### config.mk
export PLATFORM = ihp-sg13g2
export DESIGN_NAME = memory_access_controller
export DESIGN_NICKNAME = d
export VERILOG_FILES = /design/src/rtl/mem_ctrl_pkg.sv /design/src/rtl/memory_access_controller_phase_counter.sv /design/src/rtl/memory_access_controller.sv
export SDC_FILE = /design/constraint.sdc
export NUM_CORES = 1
export LEC_CHECK = 0
export ABC_AREA = 1
export BUFFER_PORTS_ARGS = -buffer_cell sg13g2_buf_2
export CELL_PAD_IN_SITES_DETAIL_PLACEMENT = 1
export CELL_PAD_IN_SITES_GLOBAL_PLACEMENT = 1
export CORE_MARGIN = 25
export CORE_UTILIZATION = 40
export CTS_BUF_LIST = sg13g2_buf_16
export CTS_CLUSTER_DIAMETER = 30
export DETAILED_ROUTE_END_ITERATION = 8
export PLACE_DENSITY = 0.82
export SYNTH_ARGS = -nofsm -noshare
export SYNTH_HDL_FRONTEND = slang
export SYNTH_SLANG_ARGS = --single-unit
### constraint.sdc
create_clock -name clk -period 1.2 [get_ports clk]
set_input_delay 0.24 -clock clk [delete_from_list [all_inputs] [get_ports clk]]
set_output_delay 0.24 -clock clk [all_outputs]
set_load 0.01 [all_outputs]
### src/rtl/mem_ctrl_pkg.sv
// Shared types and constants for the NAND-latch memory access sequencer.
package mem_ctrl_pkg;

  typedef enum logic [2:0] {
    IDLE,
    SETUP,
    STROBE,
    HOLD,
    RESP
  } state_t;

  localparam logic OP_WRITE = 1'b1;
  localparam logic OP_READ  = 1'b0;

  localparam int unsigned DEF_DATA_W     = 8;
  localparam int unsigned DEF_ADDR_W     = 3;
  localparam int unsigned DEF_SETUP_CYC  = 1;
  localparam int unsigned DEF_STROBE_CYC = 2;
  localparam int unsigned DEF_HOLD_CYC   = 1;

  function automatic int unsigned max3(input int unsigned a, input int unsigned b,
                                       input int unsigned c);
    int unsigned m;
    m = (a > b) ? a : b;
    return (m > c) ? m : c;
  endfunction

  // The counter only ever holds phase_len-1, so clog2 of the longest phase suffices.
  function automatic int unsigned cnt_width(input int unsigned max_phase);
    return (max_phase < 2) ? 1 : $clog2(max_phase);
  endfunction

  localparam int unsigned DEF_CNT_W =
    cnt_width(max3(DEF_SETUP_CYC, DEF_STROBE_CYC, DEF_HOLD_CYC));

endpackage

### src/rtl/memory_access_controller_phase_counter.sv
// Loadable down-counter with zero flag, shared by the setup, strobe and hold phases.
module phase_counter #(
  parameter int unsigned CNT_W = 1
) (
  input  logic             clk,
  input  logic             rst,
  input  logic             load,
  input  logic [CNT_W-1:0] load_val,
  output logic             zero
);

  logic [CNT_W-1:0] cnt;

  always_ff @(posedge clk) begin
    if (rst) begin
      cnt <= '0;
    end else if (load) begin
      cnt <= load_val;
    end else if (cnt != '0) begin
      cnt <= cnt - CNT_W'(1);
    end
  end

  assign zero = (cnt == '0);

endmodule

### src/rtl/memory_access_controller.sv
// Single-request sequencer driving the 8x8 latch memory with a setup/strobe/hold pin pattern.
module memory_access_controller
  import mem_ctrl_pkg::*;
#(
  parameter int unsigned DATA_W     = DEF_DATA_W,
  parameter int unsigned ADDR_W     = DEF_ADDR_W,
  parameter int unsigned SETUP_CYC  = DEF_SETUP_CYC,
  parameter int unsigned STROBE_CYC = DEF_STROBE_CYC,
  parameter int unsigned HOLD_CYC   = DEF_HOLD_CYC
) (
  input  logic              clk,
  input  logic              rst,
  input  logic              req_valid,
  output logic              req_ready,
  input  logic              req_write,
  input  logic [ADDR_W-1:0] req_addr,
  input  logic [DATA_W-1:0] req_wdata,
  output logic              rsp_valid,
  output logic [DATA_W-1:0] rsp_rdata,
  output logic              mem_op,
  output logic              mem_sel,
  output logic [ADDR_W-1:0] mem_address,
  output logic [DATA_W-1:0] mem_in_bus,
  input  logic [DATA_W-1:0] mem_out_bus
);

  localparam int unsigned CNT_W = cnt_width(max3(SETUP_CYC, STROBE_CYC, HOLD_CYC));
  localparam logic [CNT_W-1:0] SETUP_LD  = CNT_W'(SETUP_CYC - 1);
  localparam logic [CNT_W-1:0] STROBE_LD = CNT_W'(STROBE_CYC - 1);
  localparam logic [CNT_W-1:0] HOLD_LD   = CNT_W'(HOLD_CYC - 1);

  state_t            state;
  logic              cnt_load;
  logic [CNT_W-1:0]  cnt_val;
  logic              cnt_zero;
  logic [DATA_W-1:0] rd_data;

  phase_counter #(
    .CNT_W(CNT_W)
  ) u_phase_counter (
    .clk      (clk),
    .rst      (rst),
    .load     (cnt_load),
    .load_val (cnt_val),
    .zero     (cnt_zero)
  );

  // Counter reloads on exactly the edges where the FSM enters a timed phase.
  always_comb begin
    cnt_load = 1'b0;
    cnt_val  = '0;
    case (state)
      IDLE: begin
        if (req_valid && req_ready) begin
          cnt_load = 1'b1;
          cnt_val  = SETUP_LD;
        end
      end
      SETUP: begin
        if (cnt_zero) begin
          cnt_load = 1'b1;
          cnt_val  = STROBE_LD;
        end
      end
      STROBE: begin
        if (cnt_zero) begin
          cnt_load = 1'b1;
          cnt_val  = HOLD_LD;
        end
      end
      default: ;
    endcase
  end

  always_ff @(posedge clk) begin
    if (rst) begin
      state       <= IDLE;
      req_ready   <= 1'b0;
      rsp_valid   <= 1'b0;
      rsp_rdata   <= '0;
      mem_op      <= OP_READ;
      mem_sel     <= 1'b0;
      mem_address <= '0;
      mem_in_bus  <= '0;
      rd_data     <= '0;
    end else begin
      rsp_valid <= 1'b0;
      case (state)
        IDLE: begin
          mem_sel <= 1'b0;
          if (req_valid && req_ready) begin
            req_ready   <= 1'b0;
            mem_op      <= req_write;
            mem_address <= req_addr;
            mem_in_bus  <= req_write ? req_wdata : '0;
            state       <= SETUP;
          end else begin
            req_ready <= 1'b1;
          end
        end
        SETUP: begin
          if (cnt_zero) begin
            mem_sel <= 1'b1;
            state   <= STROBE;
          end
        end
        STROBE: begin
          if (cnt_zero) begin
            mem_sel <= 1'b0;
            if (mem_op == OP_READ) begin
              rd_data <= mem_out_bus;
            end
            state <= HOLD;
          end
        end
        HOLD: begin
          if (cnt_zero) begin
            rsp_valid <= 1'b1;
            rsp_rdata <= (mem_op == OP_READ) ? rd_data : '0;
            state     <= RESP;
          end
        end
        RESP: begin
          req_ready <= 1'b1;
          state     <= IDLE;
        end
        default: begin
          mem_sel <= 1'b0;
          state   <= IDLE;
        end
      endcase
    end
  end

endmodule

==> impl_results.md, run 1 <==
* Sink Count at 35
* DRC viols at 0
* Max-cap violations at 0
* I/O Buffers at 45
* Flops & latches, synth at 35
* Worst Setup Start Kind: flop
* CTS clk-pin slew, worst paths at 0.02 ns
* Post-CTS Hold Buffers at 0
* CP max stage delay at 0.22 ns
* Critical path's slowest cell: dfrbpq_1
* Post-Syn Instances at 159
* Worst EP arrival at 1.10 ns
* Nets at 278
* First-pass GRT wire length at 9.19 mm
* Status: finished clean
* Max-fanout violation count at 0
* Iteration-0 DRC Markers at 50
* Post-synthesis sequential area ratio at around 63%
* Clk root buf: buf_16
* Postcts setup bufs at 0
* Placed insts at 244
* Leak at 159 nW
* GP Congestion at 0.505
* Slew HR at between 90 and 100%
* Area leader, netlist: dfrbpq_1
* Fraction of layout cells with a size suffix above 1 at 23.3%
* Post-cts sizing count at 0
* FILL cells at 450
* First drt pass iteration count at 4
* Area growth syn-to-layout at 41.4%
* Drt via density at 4.89
* Non-Filler Instances at between 200 and 300
* Setup crit end kind: flop
* Antenna violations before repair at 0
* Final ANT Viol Nets at 0
* Worst path most repeated cell: buf_1
* Die H at 132 microns
* Die width at 132 microns
* Required time of the critical path at ~1.2 ns
* Total congestion overflow at 0
* CTS tree: done
* Crit Path Class: reg -> reg
* Layout Utilization at between 50% and 60%
* Initial core utilization at 42.0%
* Well tap count at 0
* Area of the die at 0.0175 sq mm
* Vias in the first global route at 1340
* Yosys cell types at 19
* Max-slew violations at 0
* Core Region at 0.00648 sq mm
* Via count at 1262
* Largest net degree at the start of global routing at 9
* Setup TNS at 0 ns
* Measured slew at the worst slew-check pin at approximately 0.20 ns
* R2R depth at 6
* Syn Std Cell Area at between 0.002 and 0.003 sq mm
* Tot GR Track Use at between 4 and 5%
* Min-Delay Path Class: in -> reg
* Ys Warns at 1
* Cts bufs inserted at 9
* Final setup fails at 0
* Routed WL at ~6 mm
* Most common flop cell mapped by yosys: dfrbpq_1
* Most frequent cell after synthesis: dfrbpq_1
* Clock Latency Late Sink at 0.16 ns
* Power Dens Cells at about 1000 mW/mm^2
* Row cnt at 21
* CP max FO at 6
* Peak VDD IR at 5.71 mV
* Synth top area cells: dfrbpq_1 (63%), o21ai_1 (6.7%), inv_1 (5.2%), nand2_1 (4.8%), nor2_1 (4.0%)
* Longest Clk Path Bufs at 2
* I/O pin cnt at 46
* Number of inserted diodes at 0
* Hold WS at roughly 0.25 ns
* Fmax at a little over 900 MHz
* Worst hold stages at 3
* Final cycle utilization of the critical path at 89.1%
* Routed length per instance at 23.2 microns
* RSZ-0062 raised after global routing: no
* H-tree levels at 3
* Synth top area share at 63.0%
* Hpwl dp at 4.71 mm
* Critical-path cell list: nor2_1, nand4_1, buf_1, buf_1, o21ai_1, a21oi_1
* Mapped Avg Cell Area at between 15 and 20 sq um
* Worst-case clock skew at 0.00310 ns
* Post-synth top cells: dfrbpq_1 (35), inv_1 (26), o21ai_1 (20)
* Hold Violations, Final at 0
* Final min period at 1.07 ns
==> per-stage QoR <==
step	total power [mW]	cell area (sq um)	setup WS, ns
5_1_grt	4.13	3840	0.00883
2_1_floorplan	2.28	2970	0.332
6_report	3.97	3840	0.131
3_5_place_dp	2.48	3410	0.162
4_1_cts	4.00	3840	0.130
3_3_place_gp	2.46	3410	0.198
==> layout by cell type (no fill, tap or decap) <==
cell type / count
tiehi: 35
inv_1: 31
nand2b_1: 2
nor3_1: 1
buf_4: 1
a21oi_1: 12
buf_1: 11
nand3b_1: 1
buf_16: 9
buf_2: 45
nand3_1: 4
nand4_1: 2
nor2b_1: 3
o21ai_1: 20
nor2_1: 15
nand2_1: 18
a22oi_1: 8
nor2_2: 4
dfrbpq_1: 35
nand2_2: 1
==> state kept, by name, indices dropped and copies added (netlist names) <==
signal	count
mem_address	3
mem_in_bus	8
mem_op	1
mem_sel	1
rd_data	8
req_ready	1
rsp_rdata	8
rsp_valid	1
state	3
u_phase_counter.cnt	1
==> cell type report <==
type	instances	area [sq um]	share of cell area [%]
tie cells	35	254	6.61
inverters	26	142	3.68
repair buffers	57	503	13.1
multi-input cells	91	797	20.7
flip-flops and latches	35	1710	44.6
clock buffers	9	408	10.6
clock inverters	5	27.2	0.708
==> worst max-delay path: cells and delay by family, from the launching register on <==
kind,cells,cell delay (ns)
AOI/OAI and AO/OA,2,0.18
buffers and inverters,2,0.28
DFF,1,0.22
and+or+nand+nor,2,0.27
==> where the power goes <==
part / total (mW) / internal [mW] / switching (mW)
clock: 1.50 / 1.10 / 0.403
sequential: 1.96 / 1.87 / 0.0849
combinational: 0.510 / 0.207 / 0.303
==> logic make-up after synthesis <==
family	Yosys count	share of synthesized area, %
simple gates	51	15.4
compound gates	40	13.9
flops	35	63.0
buf+inv	32	7.41
other cells	1	0.267
==> final timing paths <==
path | startpoint | endpoint | slack (ns)
worst min register to register | u_phase_counter.cnt | u_phase_counter.cnt | 0.28
worst max register to register | state[0] | rd_data[0] | 0.13
worst max-delay path | state[0] | rd_data[0] | 0.13
worst min-delay path | req_addr[1] | mem_address[1] | 0.25
==> metal layers <==
metal	wire (microns)	GRT usage [%]	up-vias
Metal5	21	0	-
Metal1	-	-	702
Metal4	67	0	3
Metal2	3680	13.7	542
Metal3	2220	6.69	15
Note: power is estimated with default switching activity, not from simulation.
==> run 2: changes to the inputs <==
--- a/config.mk
+++ b/config.mk
@@ -17,4 +17,5 @@
 export PLACE_DENSITY = 0.82
 export SYNTH_ARGS = -nofsm -noshare
 export SYNTH_HDL_FRONTEND = slang
+export SYNTH_HIERARCHICAL = 1
 export SYNTH_SLANG_ARGS = --single-unit
==> impl_results.md, run 2 <==
* Reg2reg start: state[0] (unchanged)
* Worst EP arrival at 1.10 ns (about the same)
* Required time of the critical path at 1.24 ns (was 1.23 ns)
* Worst Setup Start Kind: flop (unchanged)
* Well tap count at 0 (unchanged)
* Most common flop cell mapped by yosys: dfrbpq_1 (unchanged)
* Antenna violations before repair at 0 (unchanged)
* Clock Latency Late Sink at 0.16 ns (about the same)
* Critical-path cell list: nor2_1, nand4_1, buf_1, buf_1, o21ai_1, a21oi_1 (unchanged)
* Slew HR at 93.5% (was 92.1%)
* R2R depth at 6 (unchanged)
* Min-Delay Path Class: in -> reg (unchanged)
* GP Congestion at 0.479 (was 0.505)
* Critical path's slowest cell: dfrbpq_1 (unchanged)
* Final Power at 4.03 mW (was 3.97 mW)
* Final cycle utilization of the critical path at 88.5% (was 89.1%)
* Hold Violations, Final at 0 (unchanged)
* Post-synth top cells: dfrbpq_1 (35), inv_1 (27), nand2_1 (23) (was dfrbpq_1 (35), inv_1 (26), o21ai_1 (20))
* Longest Clk Path Bufs at 2 (unchanged)
* I/O Buffers at 45 (unchanged)
* DRC viols at 0 (unchanged)
* Worst setup margin at 0.138 ns (was 0.131 ns)
* Setup TNS at 0 ns (unchanged)
* Die width at 133 microns (was 132 microns)
* Iteration-0 DRC Markers at 56 (was 50)
* I/O pin cnt at 46 (unchanged)
* Core Region at 0.00655 sq mm (was 0.00648 sq mm)
* Measured slew at the worst slew-check pin at 0.163 ns (was 0.198 ns)
* Leading cell type in the layout, fill and taps excluded: buf_2 (unchanged)
* Fmax at 941 MHz (was 936 MHz)
* Status: finished clean (unchanged)
* Cts bufs inserted at 9 (unchanged)
* First-pass GRT wire length at 9.01 mm (was 9.19 mm)
* Area leader, netlist: dfrbpq_1 (unchanged)
* Largest net degree at the start of global routing at 9 (unchanged)
* Area growth syn-to-layout at 40.7% (was 41.4%)
* Ys Warns at 4 (was 1)
* H-tree levels at 3 (unchanged)
* Drt via density at 4.70 (was 4.89)
* Crit Path Class: reg -> reg (unchanged)
* Initial core utilization at 42.2% (was 42.0%)
* Post-cts sizing count at 0 (unchanged)
* Nets at 286 (was 278)
* Final ANT Viol Nets at 0 (unchanged)
* CTS clk-pin slew, worst paths at 0.02 ns (about the same)
* Mapped Avg Cell Area at 16.6 sq um (was 17.1 sq um)
* Die H at 133 microns (was 132 microns)
* Final min period at 1.06 ns (was 1.07 ns)
* Total congestion overflow at 0 (unchanged)
* Power Dens Cells at 1030 mW/mm^2 (about the same)
* CP max stage delay at 0.21 ns (was 0.22 ns)
* Clk root buf: buf_16 (unchanged)
* Synth top area share at 62.0% (was 63.0%)
* Worst-case clock skew at 0.00511 ns (was 0.00310 ns)
* Hpwl dp at 4.57 mm (was 4.71 mm)
* Area of the die at 0.0177 sq mm (was 0.0175 sq mm)
* Post-Syn Instances at 167 (was 159)
* Flops & latches, synth at 35 (unchanged)
* Largest registers: mem_in_bus x8, rd_data x8, rsp_rdata x8 (unchanged)
* Leak at 161 nW (was 159 nW)
* Final setup fails at 0 (unchanged)
* Tot GR Track Use at 4.86% (was 4.88%)
* Hold path startpoint: req_wdata[7] (was req_addr[1])
* Worst path most repeated cell: buf_1 (unchanged)
* Routed WL at 5.92 mm (was 5.98 mm)
* Max-slew violations at 0 (unchanged)
* Post-CTS Hold Buffers at 0 (unchanged)
* Metal3 wire len at 2.27 mm (was 2.22 mm)
* Max-cap violations at 0 (unchanged)
* CP max FO at 8 (was 6)
* Most frequent cell after synthesis: dfrbpq_1 (unchanged)
* Synth top area cells: dfrbpq_1 (62%), o21ai_1 (6.6%), nand2_1 (6.0%), inv_1 (5.3%), nor2_1 (5.2%) (was dfrbpq_1 (63%), o21ai_1 (6.7%), inv_1 (5.2%), nand2_1 (4.8%), nor2_1 (4.0%))
* Sink Count at 35 (unchanged)
* Number of inserted diodes at 0 (unchanged)
* Routed length per instance at 22.2 microns (was 23.2 microns)
* DR WL Metal4 at 37 microns (was 67 microns)
* RSZ-0062 raised after global routing: no (unchanged)
* Vias in the first global route at 1330 (was 1340)
* Routed Metal2 length at 3.61 mm (was 3.68 mm)
* Place WS at 0.0996 ns (was 0.162 ns)
* Fraction of layout cells with a size suffix above 1 at 23.3% (about the same)
* Syn Std Cell Area at 0.00277 sq mm (was 0.00272 sq mm)
* Yosys cell types at 17 (was 19)
* Via count at 1251 (was 1262)
* Commonest non-fill, non-tap cells in the layout: buf_2 (46), dfrbpq_1 (35), tiehi (35), inv_1 (32), nand2_1 (23) (was buf_2 (45), dfrbpq_1 (35), tiehi (35), inv_1 (31), o21ai_1 (20))
* CTS tree: done (unchanged)
* Row cnt at 21 (unchanged)
* First drt pass iteration count at 4 (unchanged)
* Setup crit end kind: flop (unchanged)
* Peak VDD IR at 5.79 mV (was 5.71 mV)
* Max-fanout violation count at 0 (unchanged)
* Worst hold stages at 3 (unchanged)
* Setup crit start: state[0] (unchanged)
* Post-synthesis sequential area ratio at 62.0% (was 63.0%)
[run 2: what timing repair did]
item                                    in CTS  in global routing
setup buffers                                0                  1
endpoints found under the setup margin       0                  1
endpoints found under the hold margin        0                  0
[run 2: metrics by stage]
stage,area [sq um],instances,utilization [%],hold WS [ns]
after floorplan,3010,200,-,0.265
after global placement,3430,251,52.4,0.276
after detailed placement,3430,251,52.4,0.280
after CTS,3870,265,59.1,0.244
after global routing,3890,266,59.4,0.250
final,3890,266,59.4,0.254
[run 2: per-layer routing]
metal	part of all wire (%)	global-route usage, %	vias to the layer above
Metal3	38	6.94	7
Metal2	61	13.2	525
Metal4	0.63	0	0
Metal1	-	-	719
Metal5	0	0	-
[run 2: critical path: cells and delay by family (launching register included)]
family | cells | cell delay (ns)
AO/OA/AOI/OAI | 2 | 0.17
buffers and inverters | 2 | 0.31
flip-flops | 1 | 0.21
AND/OR/NAND/NOR | 2 | 0.26
[run 2: kinds of logic after synthesis]
kind of cell | synth area share, %
simple gates | 14.4
compound gates | 14.3
other cells | 0.525
flops | 62.0
buf+inv | 8.85
[run 2: cell type report]
class / instances / area (sq um)
fill: 456 / 2660
inverter: 30 / 169
clock inverter: 5 / 27.2
tie: 35 / 254
sequential: 35 / 1710
timing repair buffer: 59 / 528
multi-input combinational: 93 / 793
clock buffer: 9 / 408
[run 2: worst paths after layout]
path,to,slack [ns]
max,rd_data[6],0.14
min,mem_in_bus[7],0.25
max reg2reg,rd_data[6],0.14
min reg2reg,mem_in_bus[7],0.29
[run 2: power breakdown]
group | internal [mW] | total [mW] | switching (mW)
logic | 0.221 | 0.580 | 0.359
registers | 1.87 | 1.95 | 0.0802
clock network | 1.10 | 1.50 | 0.400
total | 3.19 | 4.03 | 0.839
==> run 3: changes to the inputs <==
--- a/config.mk
+++ b/config.mk
@@ -10,11 +10,11 @@
 export CELL_PAD_IN_SITES_DETAIL_PLACEMENT = 1
 export CELL_PAD_IN_SITES_GLOBAL_PLACEMENT = 1
 export CORE_MARGIN = 25
-export CORE_UTILIZATION = 40
+export CORE_UTILIZATION = 35
 export CTS_BUF_LIST = sg13g2_buf_16
 export CTS_CLUSTER_DIAMETER = 30
 export DETAILED_ROUTE_END_ITERATION = 8
-export PLACE_DENSITY = 0.82
+export PLACE_DENSITY = 0.73
 export SYNTH_ARGS = -nofsm -noshare
 export SYNTH_HDL_FRONTEND = slang
 export SYNTH_HIERARCHICAL = 1
==> impl_results.md, run 3 (synthesis results as in run 2) <==
* Status: finished clean (unchanged)
* DR WL Metal4 at 2 microns (was 37 microns)
* Final ANT Viol Nets at 0 (unchanged)
* Tot GR Track Use at 4.28% (was 4.86%)
* Worst-case clock skew at 0.00134 ns (was 0.00511 ns)
* Worst EP arrival at 1.09 ns (was 1.10 ns)
* Max-fanout violation count at 0 (unchanged)
* Area of the die at 0.0193 sq mm (was 0.0177 sq mm)
* Die width at 139 microns (was 133 microns)
* Setup TNS at 0 ns (unchanged)
* Total congestion overflow at 0 (unchanged)
* Hpwl dp at 4.56 mm (was 4.57 mm)
* Area growth syn-to-layout at 39.3% (was 40.7%)
* Crit Path Class: reg -> reg (unchanged)
* Fmax at 945 MHz (was 941 MHz)
* Routed Metal2 length at 3.30 mm (was 3.61 mm)
* Cts bufs inserted at 9 (unchanged)
* Switching share of power at 20.4% (was 20.8%)
* First drt pass iteration count at 4 (unchanged)
* CP max stage delay at 0.21 ns (about the same)
* Max-cap violations at 0 (unchanged)
* Bufs and invs on worst path at 2 (unchanged)
* FILL cells at 551 (was 456)
* Critical-path cell list: nor2_1, nand4_1, buf_1, buf_1, o21ai_1, a21oi_1 (unchanged)
* Critical path's slowest cell: dfrbpq_1 (unchanged)
* Combinational Power Share at 13.0% (was 14.4%)
* Clk root buf: buf_16 (unchanged)
* Sequential power share at 49.0% (was 48.4%)
* Post-CTS Hold Buffers at 0 (unchanged)
* Slew HR at 92.0% (was 93.5%)
* I/O pin cnt at 46 (unchanged)
* Post-cts sizing count at 0 (unchanged)
* Nets at 283 (was 286)
* Min-Delay Path Class: in -> reg (unchanged)
* Fraction of layout cells with a size suffix above 1 at 22.8% (was 23.3%)
* Final cycle utilization of the critical path at 88.2% (was 88.5%)
* Postcts setup bufs at 0 (unchanged)
* Leak at 236 nW (was 161 nW)
* Leading cell type in the layout, fill and taps excluded: buf_2 (unchanged)
* Core Region at 0.00768 sq mm (was 0.00655 sq mm)
* Measured slew at the worst slew-check pin at 0.202 ns (was 0.163 ns)
* Worst Setup Start Kind: flop (unchanged)
* Delay-heaviest family, CP: buffers and inverters (unchanged)
* Peak VDD IR at 11.0 mV (was 5.79 mV)
* CP max FO at 8 (unchanged)
* DRC viols at 0 (unchanged)
* Number of inserted diodes at 0 (unchanged)
* Iteration-0 DRC Markers at 39 (was 56)
* First-pass GRT wire length at 8.90 mm (was 9.01 mm)
* Initial core utilization at 36.0% (was 42.2%)
* CTS clk-pin slew, worst paths at 0.02 ns (about the same)
* Worst path most repeated cell: buf_1 (unchanged)
* Placed insts at 249 (was 251)
* Sink Count at 35 (unchanged)
* CTS tree: done (unchanged)
* Die H at 139 microns (was 133 microns)
* H-tree levels at 3 (unchanged)
* Routed WL at 5.56 mm (was 5.92 mm)
* Hold Violations, Final at 0 (unchanged)
* Final setup fails at 0 (unchanged)
* Well tap count at 0 (unchanged)
* I/O Buffers at 45 (unchanged)
* Non-Filler Instances at 263 (was 266)
* GP Congestion at 0.479 (about the same)
* Row cnt at 23 (was 21)
* Clock power share at 38.0% (was 37.2%)
* Setup crit end kind: flop (unchanged)
* Required time of the critical path at 1.23 ns (was 1.24 ns)
* Clock Latency Late Sink at 0.16 ns (about the same)
* Final min period at 1.06 ns (about the same)
* Drt via density at 4.63 (was 4.70)
* Vias in the first global route at 1392 (was 1330)
* Largest net degree at the start of global routing at 9 (unchanged)
* Commonest non-fill, non-tap cells in the layout: buf_2 (45), dfrbpq_1 (35), tiehi (35), inv_1 (32), nand2_1 (23) (was buf_2 (46), dfrbpq_1 (35), tiehi (35), inv_1 (32), nand2_1 (23))
* Metal3 wire len at 2.25 mm (was 2.27 mm)
* Via count at 1219 (was 1251)
* Max-slew violations at 0 (unchanged)
* Net Sw Power at 0.809 mW (was 0.839 mW)
* Routed length per instance at 21.1 microns (was 22.2 microns)
* Power Dens Cells at 1030 mW/mm^2 (about the same)
* Longest Clk Path Bufs at 2 (unchanged)
* Antenna violations before repair at 0 (unchanged)
* Pint at 3.16 mW (was 3.19 mW)
* Largest registers: mem_in_bus x8, rd_data x8, rsp_rdata x8 (unchanged)
* RSZ-0062 raised after global routing: no (unchanged)
[run 3: cell types whose count changed in the layout (fill, tap and decap cells not counted)]
cell	previous run	this run
buf_8	1	0
buf_1	12	11
buf_2	46	45
[run 3: cell type report]
type | instances | area [sq um] | area share (%)
Tie cell | 35 | 254 | 6.59
Clock inverter | 5 | 27.2 | 0.706
Inverter | 30 | 169 | 4.38
Timing Repair Buffer | 56 | 488 | 12.7
Sequential cell | 35 | 1710 | 44.5
Multi-Input combinational cell | 93 | 793 | 20.6
Clock buffer | 9 | 408 | 10.6
[run 3: worst paths after layout]
path / start / endpoint / slack (ns) / cells past startpoint
min reg2reg: rd_data[6] / rd_data[6] / 0.28 / 2
max reg2reg: state[0] / rd_data[1] / 0.14 / 6
min: rst / mem_sel / 0.21 / 2
max: state[0] / rd_data[1] / 0.14 / 6
[run 3: stage by stage]
step           setup WS (ns)  utilization (%)  total power [mW]  hold slack, ns  cell area (sq um)
5_1_grt              0.00102             50.2              4.17           0.205               3850
6_report               0.142             50.2              3.97           0.214               3850
3_3_place_gp           0.145             44.5              2.48           0.276               3420
4_1_cts                0.141             50.2              4.02           0.205               3850
3_5_place_dp           0.101             44.5              2.49           0.282               3420
2_1_floorplan          0.321                -              2.31           0.265               3010
[run 3: metal layers]
layer / vias to the layer above / GRT usage [%] / share of wire, %
Metal5: - / 0 / 0
Metal4: 0 / 0 / 0.036
Metal3: 2 / 6.41 / 41
Metal2: 504 / 11.3 / 59
Metal1: 713 / - / -
[run 3: power by group through the flow]
stage	clock, mW	combinational (mW)	sequential (mW)
finish	1.51	0.518	1.95
global route	1.59	0.618	1.96
CTS	1.54	0.532	1.95
detailed placement	0	0.528	1.96
global placement	0	0.522	1.96
floorplan	0	0.348	1.96
[run 3: worst reg2reg max path: cells and delay by family (launching register included)]
family                 cells  stage delay (ns)
DFF                        1             0.21
buffers and inverters      2             0.30
AOI/OAI and AO/OA          2             0.17
and+or+nand+nor            2             0.26
